==> config.mk <==
export PLATFORM = ihp-sg13g2
export DESIGN_NAME = mainfsm_flat
export DESIGN_NICKNAME = d
export VERILOG_FILES = /design/src/rtl/mainfsm_pkg.sv /design/src/rtl/mainfsm_if.sv /design/src/rtl/mainfsm.sv /design/src/flat_wrapper.sv
export SDC_FILE = /design/constraint.sdc
export NUM_CORES = 1
export LEC_CHECK = 0
export ABC_AREA = 1
export BUFFER_PORTS_ARGS = -buffer_cell sg13g2_buf_4
export CAP_MARGIN = 20
export CORE_AREA = 18 18 81 84
export CTS_BUF_LIST = sg13g2_buf_16
export CTS_CLUSTER_DIAMETER = 30
export CTS_CLUSTER_SIZE = 4
export DETAILED_ROUTE_END_ITERATION = 10
export DIE_AREA = 0 0 99 102
export GPL_TIMING_DRIVEN = 0
export PLACE_DENSITY = 0.54
export SYNTH_ARGS = -nofsm -noshare
export SYNTH_HDL_FRONTEND = slang
export SYNTH_SLANG_ARGS = --single-unit
==> constraint.sdc <==
create_clock -name clk -period 1 [get_ports clk]
set_input_delay 0.2 -clock clk [delete_from_list [all_inputs] [get_ports clk]]
set_output_delay 0.2 -clock clk [all_outputs]
set_load 0.1 [all_outputs]
==> src/rtl/mainfsm_pkg.sv <==
// mainfsm_pkg
// Shared processor package for the multicycle controller.
// Holds the main FSM state codes, the Op field codes, the ALUSrcB and
// ResultSrc select constants, the bundled control-word type and a helper
// that turns a state into its Moore output word.
package mainfsm_pkg;

    // State codes; 11..15 are unused and treated as illegal.
    typedef enum logic [3:0] {
        FETCH    = 4'd0,
        DECODE   = 4'd1,
        MEMADR   = 4'd2,
        MEMRD    = 4'd3,
        MEMWB    = 4'd4,
        MEMWR    = 4'd5,
        EXECUTER = 4'd6,
        EXECUTEI = 4'd7,
        ALUWB    = 4'd8,
        BRANCH   = 4'd9,
        UNKNOWN  = 4'd10
    } statetype;

    // Instruction Op field codes (Op=11 is undefined).
    localparam logic [1:0] OP_DP  = 2'b00;
    localparam logic [1:0] OP_MEM = 2'b01;
    localparam logic [1:0] OP_BR  = 2'b10;

    // ALU B-input selects.
    localparam logic [1:0] SRCB_WD   = 2'b00;
    localparam logic [1:0] SRCB_IMM  = 2'b01;
    localparam logic [1:0] SRCB_FOUR = 2'b10;

    // Result bus selects.
    localparam logic [1:0] RES_ALUOUT    = 2'b00;
    localparam logic [1:0] RES_DATA      = 2'b01;
    localparam logic [1:0] RES_ALURESULT = 2'b10;

    // Every control output of the FSM, kept together so it can be
    // registered as one word.
    typedef struct packed {
        logic       irwrite;
        logic       adrsrc;
        logic       alusrca;
        logic [1:0] alusrcb;
        logic [1:0] resultsrc;
        logic       nextpc;
        logic       branch;
        logic       regw;
        logic       memw;
        logic       aluop;
    } ctrl_t;

    // Output decode: everything starts at 0 and each state raises only
    // the controls it needs, so illegal codes fall through to all-zero.
    function automatic ctrl_t decodectrl(statetype s);
        ctrl_t c;
        c           = '0;
        c.alusrcb   = SRCB_WD;
        c.resultsrc = RES_ALUOUT;
        case (s)
            FETCH: begin
                c.irwrite   = 1'b1;
                c.nextpc    = 1'b1;
                c.alusrca   = 1'b1;
                c.alusrcb   = SRCB_FOUR;
                c.resultsrc = RES_ALURESULT;
            end
            DECODE: begin
                c.alusrca   = 1'b1;
                c.alusrcb   = SRCB_FOUR;
                c.resultsrc = RES_ALURESULT;
            end
            EXECUTER: begin
                c.aluop = 1'b1;
            end
            EXECUTEI: begin
                c.alusrcb = SRCB_IMM;
                c.aluop   = 1'b1;
            end
            ALUWB: begin
                c.regw = 1'b1;
            end
            MEMADR: begin
                c.alusrcb = SRCB_IMM;
            end
            MEMRD: begin
                c.adrsrc = 1'b1;
            end
            MEMWB: begin
                c.regw      = 1'b1;
                c.resultsrc = RES_DATA;
            end
            MEMWR: begin
                c.adrsrc = 1'b1;
                c.memw   = 1'b1;
            end
            BRANCH: begin
                c.branch    = 1'b1;
                c.alusrcb   = SRCB_IMM;
                c.resultsrc = RES_ALURESULT;
            end
            default: begin
            end
        endcase
        return c;
    endfunction

endpackage

==> src/rtl/mainfsm_if.sv <==
// mainfsm_if
// Bundle between the instruction decoder side and the main FSM.
//   Op, Funct   : instruction fields, driven by the master (datapath)
//   IRWrite .. ALUOp : control outputs, driven by the slave (mainfsm)
//   state_o     : current state code, for debug
interface mainfsm_if;
    import mainfsm_pkg::*;

    logic [1:0] Op;
    logic [5:0] Funct;
    logic       IRWrite;
    logic       AdrSrc;
    logic       ALUSrcA;
    logic [1:0] ALUSrcB;
    logic [1:0] ResultSrc;
    logic       NextPC;
    logic       Branch;
    logic       RegW;
    logic       MemW;
    logic       ALUOp;
    logic [3:0] state_o;

    modport master (
        output Op, Funct,
        input  IRWrite, AdrSrc, ALUSrcA, ALUSrcB, ResultSrc,
        input  NextPC, Branch, RegW, MemW, ALUOp, state_o
    );

    modport slave (
        input  Op, Funct,
        output IRWrite, AdrSrc, ALUSrcA, ALUSrcB, ResultSrc,
        output NextPC, Branch, RegW, MemW, ALUOp, state_o
    );

endinterface

==> src/rtl/mainfsm.sv <==
// mainfsm
// Main control FSM of the multicycle processor (Moore machine).
// Ports:
//   clk   : rising-edge clock
//   reset : synchronous, active-high reset; forces FETCH
//   bus   : mainfsm_if.slave -- Op/Funct in, control word and state_o out
// Latency FETCH to FETCH: load 5, store 4, data-processing 4,
// branch 3, undefined 3.
module mainfsm
    import mainfsm_pkg::*;
(
    input  logic       clk,
    input  logic       reset,
    mainfsm_if.slave   bus
);

    statetype state;
    statetype nextstate;
    ctrl_t    ctrl;

    // Next-state logic. Op and Funct are only looked at in DECODE and
    // MEMADR, so their values in any other state cannot steer the machine.
    // Illegal codes land in default and go back to FETCH.
    always_comb begin
        nextstate = FETCH;
        case (state)
            FETCH:  nextstate = DECODE;
            DECODE: begin
                case (bus.Op)
                    OP_DP:   nextstate = bus.Funct[5] ? EXECUTEI : EXECUTER;
                    OP_MEM:  nextstate = MEMADR;
                    OP_BR:   nextstate = BRANCH;
                    default: nextstate = UNKNOWN;
                endcase
            end
            MEMADR:   nextstate = bus.Funct[0] ? MEMRD : MEMWR;
            MEMRD:    nextstate = MEMWB;
            EXECUTER: nextstate = ALUWB;
            EXECUTEI: nextstate = ALUWB;
            default:  nextstate = FETCH;
        endcase
    end

    // State and output registers. The output word is decoded from the
    // state being entered, so it always matches the state register and
    // has no path from Op/Funct in the same cycle. Reset wins over any
    // transition, which drops a pending RegW/MemW of the current
    // instruction.
    always_ff @(posedge clk) begin
        if (reset) begin
            state <= FETCH;
            ctrl  <= decodectrl(FETCH);
        end else begin
            state <= nextstate;
            ctrl  <= decodectrl(nextstate);
        end
    end

    assign bus.IRWrite   = ctrl.irwrite;
    assign bus.AdrSrc    = ctrl.adrsrc;
    assign bus.ALUSrcA   = ctrl.alusrca;
    assign bus.ALUSrcB   = ctrl.alusrcb;
    assign bus.ResultSrc = ctrl.resultsrc;
    assign bus.NextPC    = ctrl.nextpc;
    assign bus.Branch    = ctrl.branch;
    assign bus.RegW      = ctrl.regw;
    assign bus.MemW      = ctrl.memw;
    assign bus.ALUOp     = ctrl.aluop;
    assign bus.state_o   = state;

endmodule

==> src/flat_wrapper.sv <==
// flat-port wrapper written by rule: the top's interface ports become plain ports
module mainfsm_flat import mainfsm_pkg::*;
  (clk, reset, bus_Op, bus_Funct, bus_IRWrite, bus_AdrSrc, bus_ALUSrcA, bus_ALUSrcB, bus_ResultSrc, bus_NextPC, bus_Branch, bus_RegW, bus_MemW, bus_ALUOp, bus_state_o);
  mainfsm_if bus_i ();
  input  logic clk;
  input  logic reset;
  input wire logic [$bits(bus_i.Op)-1:0] bus_Op;
  input wire logic [$bits(bus_i.Funct)-1:0] bus_Funct;
  output wire logic [$bits(bus_i.IRWrite)-1:0] bus_IRWrite;
  output wire logic [$bits(bus_i.AdrSrc)-1:0] bus_AdrSrc;
  output wire logic [$bits(bus_i.ALUSrcA)-1:0] bus_ALUSrcA;
  output wire logic [$bits(bus_i.ALUSrcB)-1:0] bus_ALUSrcB;
  output wire logic [$bits(bus_i.ResultSrc)-1:0] bus_ResultSrc;
  output wire logic [$bits(bus_i.NextPC)-1:0] bus_NextPC;
  output wire logic [$bits(bus_i.Branch)-1:0] bus_Branch;
  output wire logic [$bits(bus_i.RegW)-1:0] bus_RegW;
  output wire logic [$bits(bus_i.MemW)-1:0] bus_MemW;
  output wire logic [$bits(bus_i.ALUOp)-1:0] bus_ALUOp;
  output wire logic [$bits(bus_i.state_o)-1:0] bus_state_o;
  assign bus_i.Op = bus_Op;
  assign bus_i.Funct = bus_Funct;
  assign bus_IRWrite = bus_i.IRWrite;
  assign bus_AdrSrc = bus_i.AdrSrc;
  assign bus_ALUSrcA = bus_i.ALUSrcA;
  assign bus_ALUSrcB = bus_i.ALUSrcB;
  assign bus_ResultSrc = bus_i.ResultSrc;
  assign bus_NextPC = bus_i.NextPC;
  assign bus_Branch = bus_i.Branch;
  assign bus_RegW = bus_i.RegW;
  assign bus_MemW = bus_i.MemW;
  assign bus_ALUOp = bus_i.ALUOp;
  assign bus_state_o = bus_i.state_o;
  mainfsm u_core (.clk(clk), .reset(reset), .bus(bus_i));
endmodule
# [Yosys cells after proc, flatten, opt, wreduce, memory -nomap -nowiden]
# Cells that the tools add are included.
[classes] n_eq_ne=16 mux=13 reduce_logical=10
[ops] operator="4-bit by 3-bit == test with 1-bit output, second input constant" count=6
[ops] operator="4-bit one-hot mux with 5 select lines" count=1
[ops] operator="4-bit by 2-bit == test with 1-bit output, second input constant" count=4
[ops] operator="4-bit one-hot mux with 3 select lines" count=1
[ops] operator="2-bit OR reduction" count=5
[ops] operator="4-bit by 1-bit == test with 1-bit output, second input constant" count=2
[ops] operator="4-bit == test, second input constant" count=2
[ops] operator="4-bit logical NOT" count=2
[ops] operator="1-bit 2-to-1 mux" count=8
[ops] operator="2-bit one-hot mux with 2 select lines" count=2
[ops] operator="3-bit OR reduction" count=2
[ops] operator="3-bit 2-to-1 mux" count=1
[ops] operator="2-bit by 1-bit == test with 1-bit output, second input constant" count=1
[ops] operator="2-bit == test, second input constant" count=1
[ops] operator="2-bit logical NOT" count=1
[word_totals] regBits=15 inputBits=10 out_inout_bits=16

# [Logic depth before layout (Yosys ltp)]
# Gate-level depths: netlist of the first run.
[logic_depth] depth_word=6 mapped_depth=8 mapped_depth_nobuf=8

# [Least setup slack after synthesis of the first run]
# No wires, ideal clock.
[synth_path] path_kind="register -> register" from="reg u_core.state[2], in the netlist u_core.bus.state_o[2]" to="reg u_core.ctrl (netlist bit u_core.bus.ALUSrcB[0])" setup_ps=118 arrival_ps=1023 required_time_ps=882 setup_slack_ps=-140 path_stages_with_launch=8 path_buffers=0 period_less_slack_ps=1140 cell_sequence="dfrbpq_1 > nor2_2 > nand3_1 > inv_1 > nand2_2 > nor2b_1 > nor2_2 > nor2_2"
[synth_between] elab_chain_len=6 elab_cells_between_ends=16 classes_between="eq/ne: 9; mux: 2; reduce/logical: 5"
[synth_lines] item="start: declaration" line="mainfsm.sv:17" text="statetype state;"
[synth_lines] item="start signal: assignment" line="mainfsm.sv:54" text="state <= nextstate;"
[synth_lines] item="4-bit by 3-bit == test with 1-bit output" line="mainfsm.sv:26" text="case (state)"
[synth_lines] item="2-bit OR reduction (no source line)"
[synth_lines] item="4-bit one-hot mux with 5 select lines (*)" line="mainfsm.sv:26"
[synth_lines] item="4-bit by 3-bit == test with 1-bit output, or another cell as far along" line="mainfsm_pkg.sv:60" text="case (s)"
[synth_lines] item="3-bit OR reduction (no source line) / 2-bit OR reduction (equally long branches)"
[synth_lines] item="2-bit one-hot mux with 2 select lines (*)" line="mainfsm_pkg.sv:60"
[synth_lines] item="end signal: assignment" line="mainfsm.sv:52" text="ctrl <= decodectrl(FETCH);"
[synth_lines] item="end signal: assignment" line="mainfsm.sv:55" text="ctrl <= decodectrl(nextstate);"
[synth_lines] item="end: declaration" line="mainfsm.sv:19" text="ctrl_t ctrl;"
# Every way passes the cells marked *; elsewhere a longest branch is shown, timed or not.
# A chain may end at the register's enable or synchronous reset.

# [Final worst setup path of the first run]
[layout_path] from="reg u_core.state[3], in the netlist u_core.bus.state_o[3]" to="reg u_core.ctrl (netlist bit u_core.bus.ALUSrcB[0])"
# Same word-level chain as after synthesis.

==> results of run 1 <==
timing repair:
item	in CTS	in global routing
setup endpoints to repair	0	1
setup buffers	0	5
gates resized for setup	0	1
metrics by stage:
step                      setup WS (ns)  utilization  area, µm²  hold WS (ns)  cells
after floorplan                  0.0217            -       1210         0.253     78
after global placement           0.0735        0.377       1510         0.329     99
after detailed placement         0.0772        0.377       1510         0.329     99
after CTS                        0.0675        0.413       1650         0.232    103
after global routing            0.00898        0.422       1690         0.240    108
final                            0.0965        0.422       1690         0.234    108
cells by family (layout without fill, tap and decap cells):
group                  count (synthesis)  after routing  synth area share
AND/OR/NAND/NOR                       33             33             0.268
buffers and inverters                 12             42            0.0625
flip-flops                            14             14             0.622
other                                  1             14           0.00658
AO/OA/AOI/OAI                          5              5            0.0411
area by class of cell:
cell class / count / area (µm²)
flip-flops and latches: 14 / 693
tie cells: 14 / 102
multi-input cells: 38 / 341
clock inverters: 1 / 5.44
inverters: 10 / 56.2
plain buffers: 2 / 18.1
repair buffers: 26 / 341
clock buffers: 3 / 136
fillers: 259 / 2320
synth_stat cells:
cell type	number	area, µm²
nand3_1	4	36.3
nor2_2	6	65.3
o21ai_1	4	36.3
nor3_1	2	18.1
buf_1	2	14.5
nor2b_2	1	12.7
dfrbpq_1	14	686
tiehi	1	7.26
nand2b_1	2	18.1
nor2b_1	2	18.1
nand2_1	6	43.5
a21oi_1	1	9.07
nand2_2	2	21.8
nand4_1	1	10.9
inv_1	10	54.4
nor2_1	7	50.8
report_power, final:
part           internal (mW)  switching [mW]  total, mW
clock                  0.440           0.150      0.590
sequential             0.811          0.0163      0.828
combinational          0.104           0.261      0.365
total                   1.35           0.428       1.78
routing by layer:
metal | track usage | up-vias | routed length (µm)
Metal1 | - | 283 | -
Metal2 | 0.0776 | 194 | 1040
Metal3 | 0.0420 | 0 | 797
Metal4 | 0 | 0 | 0
Metal5 | 0 | - | 0
critical path: stages (launching register included):
cell and delay (ns):
dfrbpq_2 0.19, nor2_2 0.10, nand3_1 0.18, nor2_2 0.11
nor2_2 0.05, nor2_2 0.07, nor2b_2 0.04, nor2_2 0.04
registers in the layout (all words and copies together) (netlist names):
name                  count
u_core.bus.IRWrite        1
u_core.bus.ALUSrcB        2
u_core.bus.Branch         1
u_core.bus.ALUOp          1
u_core.bus.RegW           1
u_core.bus.state_o        4
u_core.bus.MemW           1
u_core.bus.AdrSrc         1
u_core.bus.ResultSrc      2
worst min path at each step:
stage / from / end / slack (ns) / cells past startpoint
finish: reset / u_core.bus.RegW$_SDFF_PP0_ / 0.23 / 2
global route: reset / u_core.bus.RegW$_SDFF_PP0_ / 0.24 / 2
CTS: reset / u_core.bus.RegW$_SDFF_PP0_ / 0.23 / 2
detailed placement: u_core.bus.state_o[1]$_SDFF_PP0_ / u_core.bus.MemW$_SDFF_PP0_ / 0.33 / 2
global placement: u_core.bus.state_o[0]$_SDFF_PP0_ / u_core.bus.ResultSrc[0]$_SDFF_PP0_ / 0.33 / 2
floorplan: reset / u_core.bus.RegW$_SDFF_PP0_ / 0.25 / 1
==> results.yml, run 1 <==
outcome:
  status: "complete, no violations"
floorplan:
  tapCellCount: 0
  dieArea_mm2: 0.0101
  io_pins: 26
  start_util: 0.275
  core_area_mm2: 0.00401
  die_x_um: 99
  die_h_um: 102
  fp-row-count: 17
critical_path:
  r2r_slack_ns: 0.1
  worstRegToRegCells: 7
  rr_endpoint: "u_core.bus.ALUSrcB[0]$_SDFF_PP0_"
  worstReg2RegStart: "u_core.bus.state_o[3]$_SDFF_PP0_"
  crit_path_end: "u_core.bus.ALUSrcB[0]$_SDFF_PP0_"
  crit_start: "u_core.bus.state_o[3]$_SDFF_PP0_"
  worstPathArrival_ns: 0.91
  cp_max_fo: 5
  path_class: "flop to flop"
  worstPathRequired_ns: 1.00
  start_kind: "flop"
  endpoint_kind: "flop"
clocking:
  clockBufferDepth: 2
  cts.sinks: 14
  clockRootBuffer: "buf_16"
  cts_tree: "built"
  cts.htree.levels: 1
  hold_buffers: 0
  cts_buffers: 3
  clk_latency_ns: 0.12
  clk_pin_slew_ns: 0.02
logic_synthesis:
  synthCells: 65
  ys_warn_count: 1
  yosysSeqAreaShare: 0.622
  ys_types: 16
  syn_avg_cell_area_um2: 17.0
  synth_seq_cells: 14
  synth_area_mm2: 0.00110
routing:
  antenna_left: 0
  drt-initial-drc-count: 33
  drt_wl_total_mm: 1.84
  wl_per_cell_um: 17.1
  vias: 477
  via_per_inst: 4.42
  drt_pre_antenna_iters: 4
  drcViolationCount: 0
sta:
  drv_fanout: 0
  rsz0062_at_grt: "no"
  fin_skew_ns: 0.000455
  worstMarginPinSlew_ns: 0.162
  fin_tns_setup_ns: 0
  max_freq_mhz: 1110
  min_period_ns: 0.903
  hold_violations: 0
  fin_crit_sh: 0.903
  slew_violations: 0
  maxSlewHeadroom: 0.935
  setup_viol: 0
grt:
  overflow: 0
  grt_pass1_wl_mm: 3.15
  grt_use_total: 0.0290
  grt_max_degree: 9
  grt_pass1_vias: 516
  grt_antenna_before_repair: 0
pwr:
  powerDensity_mw_per_mm2: 1050
  power.leakage_nw: 155
  total_power_mw: 1.78
  max-vdd-ir-drop_uv: 6760
flow_run:
  maxCapViolCount: 0
cells_and_area:
  final_cell_mix: "21 x buf_4, 14 x tiehi, 10 x inv_1, 10 x dfrbpq_1, 7 x nor2_1"
  syn_to_final_growth_pct: 53.5
  finalNetCount: 119
  diodes: 0
  drive_gt1_frac: 0.370
  final_common_cell: "buf_4"
worst_hold_path:
  hp-class: "input port to flop"
placed_design:
  io_buffers: 21
  gp_congestion: 0.489
  dp_hpwl_mm: 1.55
Power figures use the tool's default switching activity.
==> run 2: changes to the inputs <==
Settings changed: REMOVE_ABC_BUFFERS from default to 1.
==> results.yml, run 2 (same netlist as run 1, synthesis figures left out) <==
critical_path:
  worstPathArrival_ns: 0.91
  worstRegToRegCells: 7
  path_class: "flop to flop"
  start_kind: "flop"
  endpoint_kind: "flop"
  worstReg2RegStart: "u_core.bus.state_o[3]$_SDFF_PP0_"
  worstPathRequired_ns: 1.01
  rr_endpoint: "u_core.bus.ALUSrcB[0]$_SDFF_PP0_"
  r2r_slack_ns: 0.1
  cp_max_fo: 4
clocking:
  cts.htree.levels: 1
  clockBufferDepth: 2
  clk_pin_slew_ns: 0.02
  hold_buffers: 0
  cts_tree: "built"
  cts.sinks: 14
  cts_buffers: 3
  clk_latency_ns: 0.12
  clockRootBuffer: "buf_16"
placed_design:
  dp_hpwl_mm: 1.58
  place_ws_ns: 0.0396
  placedCellCount: 97
  gp_congestion: 0.489
  io_buffers: 21
pwr:
  power.leakage_nw: 157
  total_power_mw: 1.77
  max-vdd-ir-drop_uv: 1960
  powerDensity_mw_per_mm2: 1070
floorplan:
  die_x_um: 99
  tapCellCount: 0
  start_util: 0.275
  die_h_um: 102
  core_area_mm2: 0.00401
  fp-row-count: 17
  io_pins: 26
  dieArea_mm2: 0.0101
grt:
  overflow: 0
  grt_use_total: 0.0278
  grt_max_degree: 9
  grt_pass1_vias: 480
  grt_pass1_wl_mm: 3.00
  grt_antenna_before_repair: 0
routing:
  metal2Wirelength_mm: 1.04
  metal4_length_um: 13
  drt-initial-drc-count: 31
  vias: 449
  wl_per_cell_um: 18.0
  drt_wl_total_mm: 1.85
  via_per_inst: 4.36
  dr.max_layer_used: "Metal4"
  drcViolationCount: 0
  metal3_length_um: 801
  drt_pre_antenna_iters: 2
  antenna_left: 0
sta:
  drv_fanout: 0
  setup_slack_ns: 0.0971
  max_freq_mhz: 1110
  fin_skew_ns: 0.000858
  min_period_ns: 0.903
  maxSlewHeadroom: 0.945
  setup_viol: 0
  worstMarginPinSlew_ns: 0.138
  fin_crit_sh: 0.903
  hold_violations: 0
  whs_ns: 0.240
  slew_violations: 0
flow_run:
  maxCapViolCount: 0
worst_hold_path:
  hold_depth: 2
  hp-class: "input port to flop"
  hp-start: "reset"
  min_to: "u_core.bus.MemW$_SDFF_PP0_"
cells_and_area:
  diodes: 0
  finalNonFillerCells: 103
  syn_to_final_growth_pct: 50.2
  drive_gt1_frac: 0.350
  final_common_cell: "buf_4"
  largest_reg_flops: 4
  finalNetCount: 115
  final_cell_mix: "21 x buf_4, 14 x tiehi, 12 x dfrbpq_1"
outcome:
  status: "complete, no violations"
run 2: cell types whose count changed in the layout (fill, tap and decap cells not counted):
cell,previous run,this run
buf_1,5,3
buf_2,2,0
dfrbpq_1,10,12
dfrbpq_2,4,2
inv_2,1,0
nor3_1,2,1
nor3_2,0,1
run 2: worst max-delay path by stage:
stage / startpoint / endpoint / slack [ns] / cells after the start
2_1_floorplan: u_core.bus.state_o[2]$_SDFF_PP0_ / u_core.bus.ALUSrcB[0]$_SDFF_PP0_ / -0.14 / 7
3_3_place_gp: u_core.bus.state_o[2]$_SDFF_PP0_ / u_core.bus.ALUSrcB[0]$_SDFF_PP0_ / 0.04 / 7
3_5_place_dp: u_core.bus.state_o[2]$_SDFF_PP0_ / u_core.bus.ALUSrcB[0]$_SDFF_PP0_ / 0.04 / 7
4_1_cts: u_core.bus.state_o[2]$_SDFF_PP0_ / u_core.bus.ALUSrcB[0]$_SDFF_PP0_ / 0.03 / 7
5_1_grt: u_core.bus.state_o[3]$_SDFF_PP0_ / u_core.bus.ALUSrcB[0]$_SDFF_PP0_ / -0.01 / 7
6_report: u_core.bus.state_o[3]$_SDFF_PP0_ / u_core.bus.ALUSrcB[0]$_SDFF_PP0_ / 0.1 / 7
run 2: what timing repair did:
| action | 4_1_cts | 5_1_grt |
|---|---|---|
| setup buffers | 0 | 3 |
| gates resized for setup | 0 | 3 |
| setup endpoints to repair | 0 | 2 |
run 2: layout make-up:
class / count / area (µm²)
Multi-Input combinational cell: 38 / 348
Clock buffer: 3 / 136
Timing Repair Buffer: 24 / 327
Inverter: 10 / 54.4
Tie cell: 14 / 102
Sequential cell: 14 / 689
Fill cell: 258 / 2350
run 2: stage by stage:
stage / instance area (µm²) / util / setup TNS [ns]
finish: 1660 / 0.413 / 0
global route: 1660 / 0.413 / -0.0133
CTS: 1620 / 0.405 / 0
detailed placement: 1490 / 0.371 / 0
global placement: 1490 / 0.371 / 0
floorplan: 1180 / - / -0.416
run 2: layer usage:
layer   track usage  up-vias
Metal5            0        -
Metal4            0        0
Metal3       0.0416        4
Metal2       0.0729      171
Metal1            -      274
run 2: report_power, final:
group          switching [mW]  internal, mW
Sequential             0.0190         0.809
Clock                   0.146         0.436
Combinational           0.259        0.0965
Total                   0.424          1.34
run 2: worst max-delay path, stage by stage (launching register included):
cell and delay, ns:
dfrbpq_2 0.20, nor2_2 0.09, nand3_1 0.16, inv_1 0.08, nand2_2 0.06, nor2b_1 0.10
nor2_2 0.06, nor2_2 0.04
==> run 3: changes to the inputs <==
Settings changed: GPL_TIMING_DRIVEN 0 to default.
Clock period 1 ns to 0.9 ns, I/O delays scaled along.
==> results.yml, run 3 (same netlist as run 1, synthesis figures left out) <==
outcome:
  status: "complete, no violations"
sta:
  maxSlewHeadroom: 0.946
  worstMarginPinSlew_ns: 0.136
  max_freq_mhz: 1150
  fin_skew_ns: 0.00104
  rsz0062_at_grt: "yes"
  slew_violations: 0
  drv_fanout: 0
  setup_viol: 0
  fin_crit_sh: 0.965
  min_period_ns: 0.868
  hold_violations: 0
clocking:
  clk_latency_ns: 0.12
  clockRootBuffer: "buf_16"
  cts.htree.levels: 1
  cts_buffers: 3
  cts_tree: "built"
  hold_buffers: 0
  clk_pin_slew_ns: 0.02
  clockBufferDepth: 2
  cts.sinks: 14
cells_and_area:
  finalNetCount: 126
  fin_area_mm2: 0.00175
  final_core_util: 0.436
  diodes: 0
  nFillCells: 253
  final_common_cell: "buf_4"
  syn_to_final_growth_pct: 58.6
  final_cell_mix: "21 x buf_4, 14 x tiehi, 13 x buf_1"
  drive_gt1_frac: 0.360
  largest_reg_flops: 4
critical_path:
  start_kind: "flop"
  worstReg2RegStart: "u_core.bus.state_o[2]$_SDFF_PP0_"
  rr_endpoint: "u_core.bus.ALUSrcB[0]$_SDFF_PP0_"
  worstPathRequired_ns: 0.91
  crit_top_cell: "nor2_2"
  worstRegToRegCells: 7
  cp_slowest_stage_delay_ns: 0.20
  worstPathCellList: "nor2_2 -> nand3_1 -> inv_1 -> nand2_2 -> nor2b_2 -> nor2_2 -> nor2_2"
  cp_max_fo: 4
  path_class: "flop to flop"
  endpoint_kind: "flop"
  crit_start: "u_core.bus.state_o[2]$_SDFF_PP0_"
  r2r_slack_ns: 0.03
  slowest_stage: "dfrbpq_2"
  worstPathArrival_ns: 0.87
routing:
  drt-initial-drc-count: 22
  vias: 498
  metal4_length_um: 0
  metal3_length_um: 833
  antenna_left: 0
  drcViolationCount: 0
  wl_per_cell_um: 17.4
  drt_pre_antenna_iters: 4
  via_per_inst: 4.37
  drt_wl_total_mm: 1.98
  metal2Wirelength_mm: 1.14
worst_hold_path:
  hold_depth: 2
  min_to: "u_core.bus.ALUOp$_SDFF_PP0_"
  hp-class: "input port to flop"
  hp-start: "reset"
pwr:
  swShare: 0.240
  p_clk_frac: 0.327
  p_comb_frac: 0.210
  p_int_mw: 1.51
  p_switching_mw: 0.477
  seqPwrFrac: 0.463
  max-vdd-ir-drop_uv: 13200
  power.leakage_nw: 152
  total_power_mw: 1.98
  powerDensity_mw_per_mm2: 1130
grt:
  grt_pass1_wl_mm: 3.10
  grt_pass1_vias: 509
  grt_antenna_before_repair: 0
  grt_max_degree: 9
  grt_use_total: 0.0282
  overflow: 0
floorplan:
  die_x_um: 99
  fp-row-count: 17
  dieArea_mm2: 0.0101
  die_h_um: 102
  start_util: 0.275
  io_pins: 26
  tapCellCount: 0
  core_area_mm2: 0.00401
placed_design:
  place_area_mm2: 0.00152
  dp_hpwl_mm: 1.62
  io_buffers: 21
  gp_congestion: 0.489
flow_run:
  maxCapViolCount: 0
-- run 3: worst max-delay path by stage --
stage,to,slack (ns)
2_1_floorplan,u_core.bus.ALUSrcB[0]$_SDFF_PP0_,-0.24
3_3_place_gp,u_core.bus.ALUSrcB[0]$_SDFF_PP0_,0.007
3_5_place_dp,u_core.bus.ALUSrcB[0]$_SDFF_PP0_,0.009
4_1_cts,u_core.bus.ALUSrcB[0]$_SDFF_PP0_,0.001
5_1_grt,u_core.bus.ALUSrcB[0]$_SDFF_PP0_,-0.02
6_report,u_core.bus.ALUSrcB[0]$_SDFF_PP0_,0.03
-- run 3: area by class of cell --
class / instances / area (µm²) / area share
clock buffer: 3 / 136 / 0.0778
inverter: 10 / 56.2 / 0.0322
multi-input combinational: 38 / 356 / 0.203
sequential: 14 / 691 / 0.395
tie: 14 / 102 / 0.0581
timing repair buffer: 35 / 408 / 0.233
-- run 3: what timing repair did --
item	4_1_cts	5_1_grt
pin swaps	1	4
resized for setup	0	8
setup buffers	1	8
cloned	0	0
endpoints found under the setup margin	1	4
-- run 3: per-stage QoR --
stage                     setup TNS [ns]  instances  worst slack (ns)  hold WS (ns)
after global routing             -0.0272        114           -0.0204         0.224
after global placement                 0        102           0.00655         0.345
final                                  0        114            0.0316         0.222
after CTS                              0        106           0.00106         0.215
after floorplan                    -1.31         76            -0.240         0.233
after detailed placement               0        102           0.00871         0.344
-- run 3: critical path, delay by kind of cell, from the launching register on --
family,cells,cell delay (ns)
buffers and inverters,1,0.08
AND/OR/NAND/NOR,6,0.47
flip-flops,1,0.20
-- run 3: power groups by stage --
stage | combinational (mW) | sequential, mW | clock, mW
detailed placement | 0.399 | 0.923 | 0
global placement | 0.398 | 0.922 | 0
global route | 0.439 | 0.923 | 0.686
finish | 0.417 | 0.919 | 0.648
CTS | 0.403 | 0.917 | 0.654
floorplan | 0.0799 | 1.12 | 0
-- run 3: per-layer routing --
| metal | share of wire | GRT usage | vias to the layer above |
|---|---|---|---|
| Metal1 | - | - | 294 |
| Metal2 | 0.58 | 0.0738 | 204 |
| Metal3 | 0.42 | 0.0420 | 0 |
| Metal4 | 0 | 0 | 0 |
| Metal5 | 0 | 0 | - |
